<file path="src/rtl/multicycle_controller.sv">
// Multicycle RV32I control FSM with a stallable memory handshake (mem_req/mem_ready).
// Define ILLEGAL_TRAP_EN to trap on illegal opcodes; otherwise they retire as NOPs.
module multicycle_controller (
    input  logic       clk,
    input  logic       rst_n,
    input  logic [6:0] op,
    input  logic [2:0] funct3,
    input  logic       Zero,
    input  logic       LT,
    input  logic       LTU,
    input  logic       mem_ready,
    output logic       mem_req,
    output logic       MemWrite,
    output logic       IRWrite,
    output logic       PCWrite,
    output logic       RegWrite,
    output logic       AdrSrc,
    output logic [1:0] ResultSrc,
    output logic [1:0] ALUSrcA,
    output logic [1:0] ALUSrcB,
    output logic [1:0] ALUOp,
    output logic [2:0] ImmSrc,
    output logic       retire,
    output logic       illegal_instr
);

    localparam logic [6:0] OpLoad   = 7'b0000011;
    localparam logic [6:0] OpStore  = 7'b0100011;
    localparam logic [6:0] OpR      = 7'b0110011;
    localparam logic [6:0] OpI      = 7'b0010011;
    localparam logic [6:0] OpLui    = 7'b0110111;
    localparam logic [6:0] OpAuipc  = 7'b0010111;
    localparam logic [6:0] OpBranch = 7'b1100011;
    localparam logic [6:0] OpJal    = 7'b1101111;
    localparam logic [6:0] OpJalr   = 7'b1100111;

    typedef enum logic [3:0] {
        StFetch, StDecode, StMemAdr, StMemRead, StMemWrite, StMemWb, StExecR,
        StExecI, StAluWb, StJalr, StJal, StUi, StBranch, StTrap
    } state_e;

    state_e state_q, state_d;
    logic   branch_taken;

    always_ff @(posedge clk or negedge rst_n) begin
        if (!rst_n) begin
            state_q <= StFetch;
        end else begin
            state_q <= state_d;
        end
    end

    always_comb begin
        unique case (op)
            OpStore:         ImmSrc = 3'b001;
            OpBranch:        ImmSrc = 3'b010;
            OpJal:           ImmSrc = 3'b011;
            OpLui, OpAuipc:  ImmSrc = 3'b100;
            default:         ImmSrc = 3'b000;
        endcase
    end

    always_comb begin
        case (funct3)
            3'b000:  branch_taken = Zero;
            3'b001:  branch_taken = ~Zero;
            3'b100:  branch_taken = LT;
            3'b101:  branch_taken = ~LT;
            3'b110:  branch_taken = LTU;
            3'b111:  branch_taken = ~LTU;
            default: branch_taken = 1'b0;
        endcase
    end

    always_comb begin
        state_d       = state_q;
        mem_req       = 1'b0;
        MemWrite      = 1'b0;
        IRWrite       = 1'b0;
        PCWrite       = 1'b0;
        RegWrite      = 1'b0;
        AdrSrc        = 1'b0;
        ResultSrc     = 2'b00;
        ALUSrcA       = 2'b00;
        ALUSrcB       = 2'b00;
        ALUOp         = 2'b00;
        retire        = 1'b0;
        illegal_instr = 1'b0;

        unique case (state_q)
            StFetch: begin
                mem_req = 1'b1;
                if (mem_ready) begin
                    // PC <= PC + 4 while the instruction register latches
                    IRWrite   = 1'b1;
                    PCWrite   = 1'b1;
                    ALUSrcB   = 2'b10;
                    ResultSrc = 2'b10;
                    state_d   = StDecode;
                end
            end
            StDecode: begin
                ALUSrcA = 2'b01;
                ALUSrcB = 2'b01;
                casez (op)
                    OpLoad, OpStore: state_d = StMemAdr;
                    OpR:             state_d = StExecR;
                    OpI:             state_d = StExecI;
                    7'b0?10111:      state_d = StUi;
                    OpBranch:        state_d = StBranch;
                    OpJal:           state_d = StJal;
                    OpJalr:          state_d = StJalr;
                    default: begin
`ifdef ILLEGAL_TRAP_EN
                        state_d = StTrap;
`else
                        retire  = 1'b1;
                        state_d = StFetch;
`endif
                    end
                endcase
            end
            StMemAdr: begin
                ALUSrcA = 2'b10;
                ALUSrcB = 2'b01;
                state_d = (op == OpLoad) ? StMemRead : StMemWrite;
            end
            StMemRead: begin
                mem_req = 1'b1;
                AdrSrc  = 1'b1;
                if (mem_ready) state_d = StMemWb;
            end
            StMemWrite: begin
                mem_req  = 1'b1;
                MemWrite = 1'b1;
                AdrSrc   = 1'b1;
                if (mem_ready) begin
                    retire  = 1'b1;
                    state_d = StFetch;
                end
            end
            StMemWb: begin
                ResultSrc = 2'b01;
                RegWrite  = 1'b1;
                retire    = 1'b1;
                state_d   = StFetch;
            end
            StExecR: begin
                ALUSrcA = 2'b10;
                ALUOp   = 2'b10;
                state_d = StAluWb;
            end
            StExecI: begin
                ALUSrcA = 2'b10;
                ALUSrcB = 2'b01;
                ALUOp   = 2'b10;
                state_d = StAluWb;
            end
            StAluWb: begin
                RegWrite = 1'b1;
                retire   = 1'b1;
                state_d  = StFetch;
            end
            StJalr: begin
                ALUSrcA = 2'b10;
                ALUSrcB = 2'b01;
                state_d = StJal;
            end
            StJal: begin
                // Link value OldPC + 4 computed here; PC takes the target from ALUOut
                ALUSrcA = 2'b01;
                ALUSrcB = 2'b10;
                PCWrite = 1'b1;
                state_d = StAluWb;
            end
            StUi: begin
                RegWrite  = 1'b1;
                ResultSrc = (op == OpLui) ? 2'b11 : 2'b00;
                retire    = 1'b1;
                state_d   = StFetch;
            end
            StBranch: begin
                ALUSrcA = 2'b10;
                ALUOp   = 2'b01;
                PCWrite = branch_taken;
                retire  = 1'b1;
                state_d = StFetch;
            end
            StTrap: begin
`ifdef ILLEGAL_TRAP_EN
                illegal_instr = 1'b1;
`endif
                state_d = StTrap;
            end
            default: state_d = StFetch;
        endcase

        // Reset kills every strobe immediately, even before the clocked state clears
        if (!rst_n) begin
            mem_req       = 1'b0;
            MemWrite      = 1'b0;
            IRWrite       = 1'b0;
            PCWrite       = 1'b0;
            RegWrite      = 1'b0;
            AdrSrc        = 1'b0;
            ResultSrc     = 2'b00;
            ALUSrcA       = 2'b00;
            ALUSrcB       = 2'b00;
            ALUOp         = 2'b00;
            retire        = 1'b0;
            illegal_instr = 1'b0;
        end
    end

endmodule

</file>
<file path="config.mk">
export PLATFORM = asap7
export DESIGN_NAME = multicycle_controller
export DESIGN_NICKNAME = d
export VERILOG_FILES = /design/src/rtl/multicycle_controller.sv
export SDC_FILE = /design/constraint.sdc
export NUM_CORES = 1
export LEC_CHECK = 0
export ABC_AREA = 1
export CAP_MARGIN = 20
export CELL_PAD_IN_SITES_DETAIL_PLACEMENT = 1
export CELL_PAD_IN_SITES_GLOBAL_PLACEMENT = 2
export CORE_ASPECT_RATIO = 0.6
export CORE_MARGIN = 2
export CORE_UTILIZATION = 32
export CORNER = BC
export CTS_CLUSTER_SIZE = 12
export DETAILED_ROUTE_END_ITERATION = 8
export DONT_BUFFER_PORTS = 1
export HOLD_SLACK_MARGIN = 15.0
export PLACE_DENSITY_LB_ADDON = 0.1
export REMOVE_ABC_BUFFERS = 1
export SYNTH_ARGS = -nofsm -noshare
export SYNTH_HDL_FRONTEND = slang
export SYNTH_SLANG_ARGS = --single-unit
</file>
<file path="constraint.sdc">
# times in ps, capacitances in fF
create_clock -name clk -period 170 [get_ports clk]
set_input_delay 25.5 -clock clk [delete_from_list [all_inputs] [get_ports clk]]
set_output_delay 25.5 -clock clk [all_outputs]
set_load 2 [all_outputs]
</file>
==> summary.txt, run 1 <==
Status
  • Status: finished with violations
  • Failing checks: setup timing

Synth
  • Seq/Total Area, Yosys: 11.5%
  • Synth Area per Inst: 0.106 um2
  • Predominant post-synthesis flop cell: DFFASRHQNx1
  • Yosys warns: 1
  • Syn Inst Count: 124
  • Yosys top cell by area: DFFASRHQNx1
  • Asr flop ratio synth: 100%
  • Top post-synthesis cells by area: DFFASRHQNx1 (12%), NOR2x1 (10%), NAND2x1 (8.6%), OAI21x1 (8.0%), NAND2x2 (7.7%)
  • Post-synthesis cell area: about 13 um2
  • Post-synth top area share: a little under an eighth
  • #FFs+latches synth: 4
  • Distinct cells, synth: 31

Routing
  • DR vias: approximately 1,200
  • DRT antenna net count: 0
  • # DRC: 0
  • First-iteration detailed-routing DRC count: 9
  • Drt total wl: between 300 and 400 um
  • Drt pass-1 iters: 3
  • Avg Vias per Cell: about 6.1
  • Routed len/inst: slightly below 2 um

Finish
  • Area grow syn2layout: 38.2%
  • Area of the multi-input gates: 10.4 um2
  • Largest Register: state_q
  • Register area: roughly 1.5 um2
  • Largest register FFs: 4
  • Fin nets: 184
  • Ant diodes: 0
  • Biggest regs: state_q (4)
  • Finished Layout Cells: 200
  • Layout cell share with drive strength beyond 1: a little under half
  • Filler cell count: 289
  • Fin area: approximately 18 um2

Floorplanning
  • Initial Util: between 30% and 40%
  • Die H: approximately 9.0 um
  • Chip width: roughly 12 um
  • Die ar.: 110 um2
  • Row Count: 17
  • # IOs: 35
  • Core area: approximately 38 um2

Placed design
  • Port bufs: 0
  • DP HPWL: approximately 330 um
  • Cell Count Post-Placement: 180
  • GP Congestion: 0.544
  • Setup WS pre-CTS: -5.73 ps
  • Placed cell area: 16.0 um2

Pwr
  • Gate power share: a little under nine tenths
  • Worst IR Drop VDD: approximately 0.0065 V
  • Sw Ratio: between 40 and 50%
  • Internal power: 333 uW
  • Sw power: 287 uW
  • Power per cell area: approximately 34,000 mW/mm2
  • Clock share of power: 6.1%
  • Lkg Pwr: between 10 and 15 nW
  • Share of power burned in registers: about 8%

Clocking
  • Deepest clock path buffer count: 2
  • CTS tree: built
  • TritonCTS Buffers: 3
  • CTS Sinks: 4
  • Clock latency on the worst-skew pair: roughly 26 ps
  • Root buffer cell: BUFx2
  • Clock transition at path regs: between 8 and 9 ps
  • H-tree depth: 1

GRT
  • Vias in the first global route: around 1,100
  • Grt ovf: 0
  • Tot GR Track Use: under 10%
  • First-pass GRT wire length: between 500 and 600 um
  • Largest net degree at the start of global routing: 11

Setup path
  • Crit. End Element: output port
  • CP arrival: roughly 170 ps
  • CP Launch Type: flip-flop
  • Critical-path maximum fanout: 3
  • Setup CP Type: reg -> out
  • Worst Path Required: 145 ps

Timing
  • Clock Skews: roughly 1.4 ps
  • Pins over their slew limit: 0
  • Final setup viols: 19
  • Final Worst Setup Slack: -29.8 ps
  • Worst-margin pin slew: roughly 42 ps
  • Period utilization: 118%
  • Final Hold Violating Endpoints: 0
  • RSZ-0062 raised after global routing: yes
  • Worst slew margin: between 80 and 90%
  • Minimum clock period: 200 ps
  • Achievable Freq: approximately 5000 MHz

Job
  • Max cap viols: 0

Min path
  • Worst min path class: in -> async
-- power by group through the flow --
stage	clock network, mW	registers, mW	logic (mW)
2_1_floorplan	0	0.0689	0.274
3_3_place_gp	0	0.0558	0.414
3_5_place_dp	0	0.0561	0.418
4_1_cts	0.0389	0.0498	0.506
5_1_grt	0.0404	0.0502	0.552
6_report	0.0381	0.0498	0.532
-- worst max-delay path: stages (launching register included) --
cell	delay (ps)
DFFASRHQNx1	55
NAND2x2	19
INVx4	8
AND2x4	16
NAND2x2	11
NOR2x2	9
AOI21x1	15
OAI21x1	14
-- routing by layer --
layer	share of wire, %	GRT usage [%]	routed length (um)	up-vias
M7	0	0	0	-
M6	0	0	0	0
M5	3.0	0.693	12	0
M4	12	2.94	48	20
M3	43	7.67	171	71
M2	41	9.93	163	657
M1	-	-	-	471
-- final timing paths --
check / startpoint / endpoint / slack, ps / cells past startpoint
max reg2reg: state_q[0] / state_q[1] / -21 / 11
max: state_q[1] / PCWrite / -30 / 7
min reg2reg: state_q[3] / state_q[3] / 77 / 4
min: rst_n / state_q[1] / 18 / 3
max in group asynchronous: rst_n / state_q[0] / 140 / 3
min in group clk: mem_ready / state_q[0] / 22 / 4
-- through the flow --
| stage | setup TNS (ps) | util, % | hold slack (ps) | total power [mW] |
|---|---|---|---|---|
| 2_1_floorplan | -46.1 | - | 8.60 | 0.343 |
| 3_3_place_gp | -6.88 | 42.3 | 8.97 | 0.470 |
| 3_5_place_dp | -16.5 | 42.3 | 9.18 | 0.474 |
| 4_1_cts | -354 | 46.8 | 18.4 | 0.595 |
| 5_1_grt | -521 | 48.3 | 18.9 | 0.643 |
| 6_report | -395 | 48.3 | 18.3 | 0.620 |
-- cell type report --
class                   instances  share of cell area [%]
well taps                      34                    5.44
flip-flops and latches          4                    8.33
inverters                      25                    6.81
tie cells                       5                    1.20
clock buffers                   3                    1.20
repair buffers                 39                    19.8
multi-input cells              90                    57.2
-- synthesized netlist by cell type, types with 2 or more instances --
cell         count
NOR2x1          15
INVx3            2
OA21x2           5
AO21x1           5
OAI21x1          9
NAND3x1          2
AOI21x1          6
DFFASRHQNx1      4
INVx1           20
AND3x1           7
AND2x4           2
AND2x2           5
NAND2x2          7
INVx2            2
OAI22x1          2
NOR2x2           3
NAND2x1         13
AND4x1           2
-- layout by cell type (no fill, tap or decap), drive strengths merged --
cell type	instances
OR4	1
AOI221	1
NAND3	3
NAND2	20
OA21	5
AOI21	6
NOR3	1
AOI211	1
NOR2	18
XNOR2	1
OAI22	2
INV	25
TIELO	1
BUF	42
AO21	5
TIEHI	4
OAI21	9
XOR2	1
AND4	2
AND2	7
AND3	7
DFFASRHQN	4
-- what timing repair did --
action / CTS / global route
pin swaps: 10 / 9
endpoints found under the hold margin: 4 / 0
hold buffers: 3 / 0
gates resized for setup: 5 / 2
cloned: 0 / 0
setup buffers: 10 / 4
endpoints found under the setup margin: 16 / 19
-- kinds of logic (layout without fill, tap and decap cells) --
kind of cell,after synthesis,after routing,share of synthesized area (%)
buffers and inverters,28,67,11.8
flip-flops,4,4,11.5
other,2,5,0.664
AO/OA/AOI/OAI,29,29,25.6
XOR/XNOR,2,2,2.43
AND/OR/NAND/NOR,59,59,48.0
(Power assumes the default switching activity.)
==> inputs of run 2 (changes only) <==
CORE_ASPECT_RATIO = 0.5   (was 0.6)
==> run 2 against run 1 <==
The flow still finishes with violations (setup timing). Clock skew decreased by 0.45 ps. Non-clock buffer count unchanged. Hold slack better by 1.2 ps. Setup slack gained 4.9 ps. Flip-flop and latch count stayed put. Largest cell class unchanged.
==> summary.txt, run 2 (synthesis gave the netlist of run 1 again) <==
Clocking
  • TritonCTS Buffers: 3
  • H-tree depth: 1
  • Clock transition at path regs: 7 ps
  • Root buffer cell: BUFx2
  • CTS tree: built
  • Clock latency on the worst-skew pair: 25 ps
  • Deepest clock path buffer count: 2
  • CTS Sinks: 4

Status
  • Failing checks: setup timing
  • Status: finished with violations

GRT
  • Tot GR Track Use: 3.92%
  • Vias in the first global route: between 1,000 and 1,500
  • M2 Resource Use GR: 8.87%
  • First-pass GRT wire length: roughly 550 um
  • Grt ovf: 0
  • GR Util M4: between 1.5 and 2%
  • Largest net degree at the start of global routing: 11
  • M3 usage: about 7.0%
  • Global route hottest layer: M2

Pwr
  • Power per cell area: roughly 33,000 mW/mm2
  • Worst IR Drop VDD: ~0.0064 V
  • Tot Pwr: 596 uW
  • Lkg Pwr: between 10 and 15 nW

Routing
  • DRT antenna net count: 0
  • # DRC: 0
  • Drt pass-1 iters: 2
  • First-iteration detailed-routing DRC count: 19
  • DR vias: roughly 1,100
  • Avg Vias per Cell: between 5 and 6
  • Routed len/inst: 1.75 um
  • Drt total wl: ~350 um

Timing
  • Achievable Freq: between 5000 and 6000 MHz
  • Period utilization: 115%
  • Final Hold Violating Endpoints: 0
  • Final hold slack: 19.5 ps
  • Minimum clock period: around 190 ps
  • Worst slew margin: 87.5%
  • Final Worst Setup Slack: -24.9 ps
  • Pins over their slew limit: 0
  • Clock Skews: just under 1 ps
  • Final setup viols: 17
  • RSZ-0062 raised after global routing: yes
  • Setup TNS Final: -319 ps
  • Worst-margin pin slew: around 40 ps

Setup path
  • Worst r2r src: state_q[0]
  • Crit. End Element: output port
  • R2R Path End: state_q[1]
  • CP Launch Type: flip-flop
  • CP arrival: approximately 170 ps
  • Worst R2R Path Depth: 11
  • FF-to-FF setup slack: -16 ps
  • Critical-path maximum fanout: 2
  • Worst Path Required: between 100 and 150 ps
  • Setup CP Type: reg -> out

Placed design
  • GP Congestion: ~0.55
  • Port bufs: 0
  • DP HPWL: 298 um
  • Setup WS pre-CTS: -6.14 ps

Finish
  • Area of the multi-input gates: between 10 and 15 um2
  • Biggest regs: state_q (4)
  • Area grow syn2layout: 38.4%
  • Filler cell count: 295
  • Register area: 1.52 um2
  • Commonest cells after routing, fill and taps aside: BUFx3 (31), INVx1 (19), NOR2x1 (12)
  • Layout cell share with drive strength beyond 1: 48.2%
  • Largest Register: state_q
  • Largest register FFs: 4
  • Post-layout util: a little under half
  • Fin nets: around 180
  • Ant diodes: 0
  • Most common cell after layout, fill and taps aside: BUFx3

Floorplanning
  • Core area: 39.0 um2
  • # IOs: 35
  • Chip width: between 10 and 15 um
  • Die ar.: between 100 and 150 um2
  • Die H: 8.54 um
  • Row Count: 16
  • Initial Util: 33.8%

Min path
  • Worst min path class: in -> async

Job
  • Max cap viols: 0
run 2: changes by cell type in the layout (fill, tap and decap cells not counted):
cell and delta:
AND3x2 +1, AND3x4 -1, AND4x1 -1, AND4x2 +1
BUFx3 -1, BUFx6f +1, NAND2x1 -1, NAND2x2 +1
NOR2x1 -1, NOR2x2 +1
run 2: critical path, stage by stage (launching register included):
cell	delay, ps
DFFASRHQNx1	42
BUFx3	19
NAND2x2	12
INVx4	7
AND2x4	15
NAND2x2	10
NOR2x2	9
AOI21x1	15
OAI21x1	13
run 2: through the flow:
| step | area, um2 | std cells |
|---|---|---|
| final | 18.2 | 198 |
| after global routing | 18.2 | 198 |
| after CTS | 18.1 | 198 |
| after detailed placement | 16.1 | 180 |
| after global placement | 16.1 | 180 |
| after floorplan | 13.0 | 124 |
run 2: metal layers:
layer,wire [um],share of wire [%],up-vias
M3,133,38,55
M5,17,4.9,0
M1,-,-,472
M4,43,12,12
M2,151,44,565
M7,0,0,-
M6,0,0,0
run 2: how the worst max path moves through the flow:
stage / from / to
final: state_q[0] / PCWrite
after global routing: state_q[0] / PCWrite
after CTS: state_q[0] / PCWrite
after detailed placement: state_q[0] / retire
after global placement: state_q[0] / state_q[0]
after floorplan: state_q[0] / PCWrite
run 2: where the power goes:
| part | total, mW | leakage, nW | internal [mW] | switching, mW |
|---|---|---|---|---|
| clock | 0.0369 | 0.130 | 0.0232 | 0.0137 |
| sequential | 0.0501 | 0.425 | 0.0423 | 0.00779 |
| combinational | 0.509 | 12.3 | 0.255 | 0.254 |
run 2: cell type report:
cell class / instances / area share [%]
Tap cell: 32 / 5.12
Inverter: 25 / 6.79
Tie cell: 5 / 1.20
Timing Repair Buffer: 39 / 20.1
Clock buffer: 3 / 1.20
Sequential cell: 4 / 8.31
Multi-Input combinational cell: 90 / 57.3
run 2: timing repair:
| item | 4_1_cts | 5_1_grt |
|---|---|---|
| gates resized for setup | 12 | 4 |
| hold buffers | 3 | 0 |
| setup buffers | 12 | 2 |
| pin swaps | 13 | 7 |
| setup endpoints to repair | 17 | 18 |
| hold endpoints to repair | 4 | 0 |
==> inputs of run 3 (changes only) <==
CORE_UTILIZATION = 35   (was 32)
clock period = 225 ps   (was 170 ps; I/O delays follow)
==> run 3 against run 2 <==
Clock-buffer cell count unchanged. The run now ends clean. Total power down 43%. Critical path depth down 1. Largest power group unchanged. Critical path type unchanged.
==> summary.txt, run 3 (synthesis gave the netlist of run 1 again) <==
Status
  • Status: complete, no violations

Job
  • Max cap viols: 0

Finish
  • Most common cell after layout, fill and taps aside: INVx1
  • Register area: roughly 1.5 um2
  • Fin nets: around 160
  • Filler cell count: about 250
  • Post-layout util: roughly 43%
  • Layout cell share with drive strength beyond 1: between 30% and 40%
  • Largest Register: state_q
  • Ant diodes: 0
  • Area of the multi-input gates: around 10 um2
  • Largest register FFs: 4
  • Biggest regs: state_q (4)
  • Commonest cells after routing, fill and taps aside: INVx1 (20), NOR2x1 (15), NAND2x1 (13)
  • Area grow syn2layout: 14.5%
  • Fin area: approximately 15 um2
  • Finished Layout Cells: roughly 170

Setup path
  • Worst Path Required: about 190 ps
  • Critical-path maximum fanout: 5
  • CP Launch Type: flip-flop
  • Setup CP Type: reg -> out
  • Crit. End Element: output port
  • CP arrival: ~180 ps

Clocking
  • CTS tree: built
  • Deepest clock path buffer count: 2
  • PostCTS Resize Cnt: 0
  • H-tree depth: 1
  • CTS Sinks: 4
  • Clock latency on the worst-skew pair: approximately 25 ps
  • TritonCTS Buffers: 3
  • Root buffer cell: BUFx2
  • Clock transition at path regs: between 7 and 8 ps

Placed design
  • GP Congestion: 0.535
  • Setup WS pre-CTS: 24.8 ps
  • Port bufs: 0
  • Placed cell area: ~14 um2
  • Cell Count Post-Placement: 156
  • DP HPWL: 284 um

Routing
  • Drt total wl: 324 um
  • DR vias: approximately 1,000
  • # DRC: 0
  • Avg Vias per Cell: between 6 and 7
  • Routed len/inst: 1.92 um
  • DRT antenna net count: 0
  • First-iteration detailed-routing DRC count: 7
  • Drt pass-1 iters: 2

GRT
  • Vias in the first global route: 1,029
  • Tot GR Track Use: ~3.8%
  • Largest net degree at the start of global routing: 11
  • Grt ovf: 0
  • First-pass GRT wire length: approximately 520 um

Timing
  • Final Worst Setup Slack: between 7 and 8 ps
  • Final setup viols: 0
  • Achievable Freq: ~4600 MHz
  • Final hold slack: 15.9 ps
  • Final Hold Violating Endpoints: 0
  • Worst slew margin: between 80 and 90%
  • Minimum clock period: about 220 ps
  • Worst-margin pin slew: roughly 44 ps
  • Pins over their slew limit: 0
  • Period utilization: a little over nine tenths
  • Clock Skews: a little under 0.9 ps

Floorplanning
  • Die H: about 8.3 um
  • Die ar.: between 100 and 150 um2
  • # IOs: 35
  • Initial Util: 37.9%
  • Row Count: 15
  • Core area: around 35 um2
  • Chip width: around 13 um

Pwr
  • Worst IR Drop VDD: 0.00279 V
  • Power per cell area: between 20,000 and 25,000 mW/mm2
  • Lkg Pwr: 9.39 nW

Min path
  • Worst min path class: in -> async
## run 3: cell count changes in the layout (fill, tap and decap cells not counted), sizes merged
cell,before,now
BUF,42,15
## run 3: stage by stage
stage	total power, mW	setup TNS, ps
global placement	0.288	0
detailed placement	0.286	0
finish	0.343	0
floorplan	0.259	0
global route	0.358	-0.314
CTS	0.327	0
## run 3: cell type report
type                       instances  area share [%]
timing repair buffer              12            6.76
inverter                          25            8.12
clock buffer                       3            1.45
sequential                         4            10.0
multi-input combinational         90            66.4
tap                               30            5.80
tie                                5            1.45
## run 3: worst paths after layout
check / depth (start not counted) / to / slack, ps / start
min in group clk: 4 / state_q[0] / 31 / mem_ready
max: 7 / retire / 7 / state_q[3]
max in group asynchronous: 2 / state_q[0] / 199 / rst_n
max reg2reg: 8 / state_q[1] / 46 / state_q[1]
min reg2reg: 3 / state_q[3] / 70 / state_q[3]
min: 2 / state_q[2] / 16 / rst_n
## run 3: what timing repair did
| action | CTS | global route |
|---|---|---|
| setup buffers | 3 | 5 |
| hold buffers | 2 | 0 |
| endpoints found under the setup margin | 2 | 3 |
| cloned | 0 | 0 |
| pin swaps | 0 | 1 |
| endpoints found under the hold margin | 4 | 0 |
## run 3: power breakdown
group	switching [mW]	internal, mW	total [mW]
sequential	0.00988	0.0320	0.0419
combinational	0.160	0.113	0.272
clock	0.0109	0.0175	0.0284
## run 3: per-layer routing
layer | track usage (%) | wire length [um]
M7 | 0 | 0
M6 | 0 | 0
M5 | 1.64 | 17
M4 | 2.66 | 51
M3 | 6.57 | 123
M2 | 7.98 | 132
## run 3: critical path, stage by stage, from the launching register on
cell	delay (ps)
DFFASRHQNx1	56
INVx3	16
NOR2x2	16
NAND2x1	18
OAI21x1	12
NOR2x1	12
AND2x2	16
AOI21x1	10
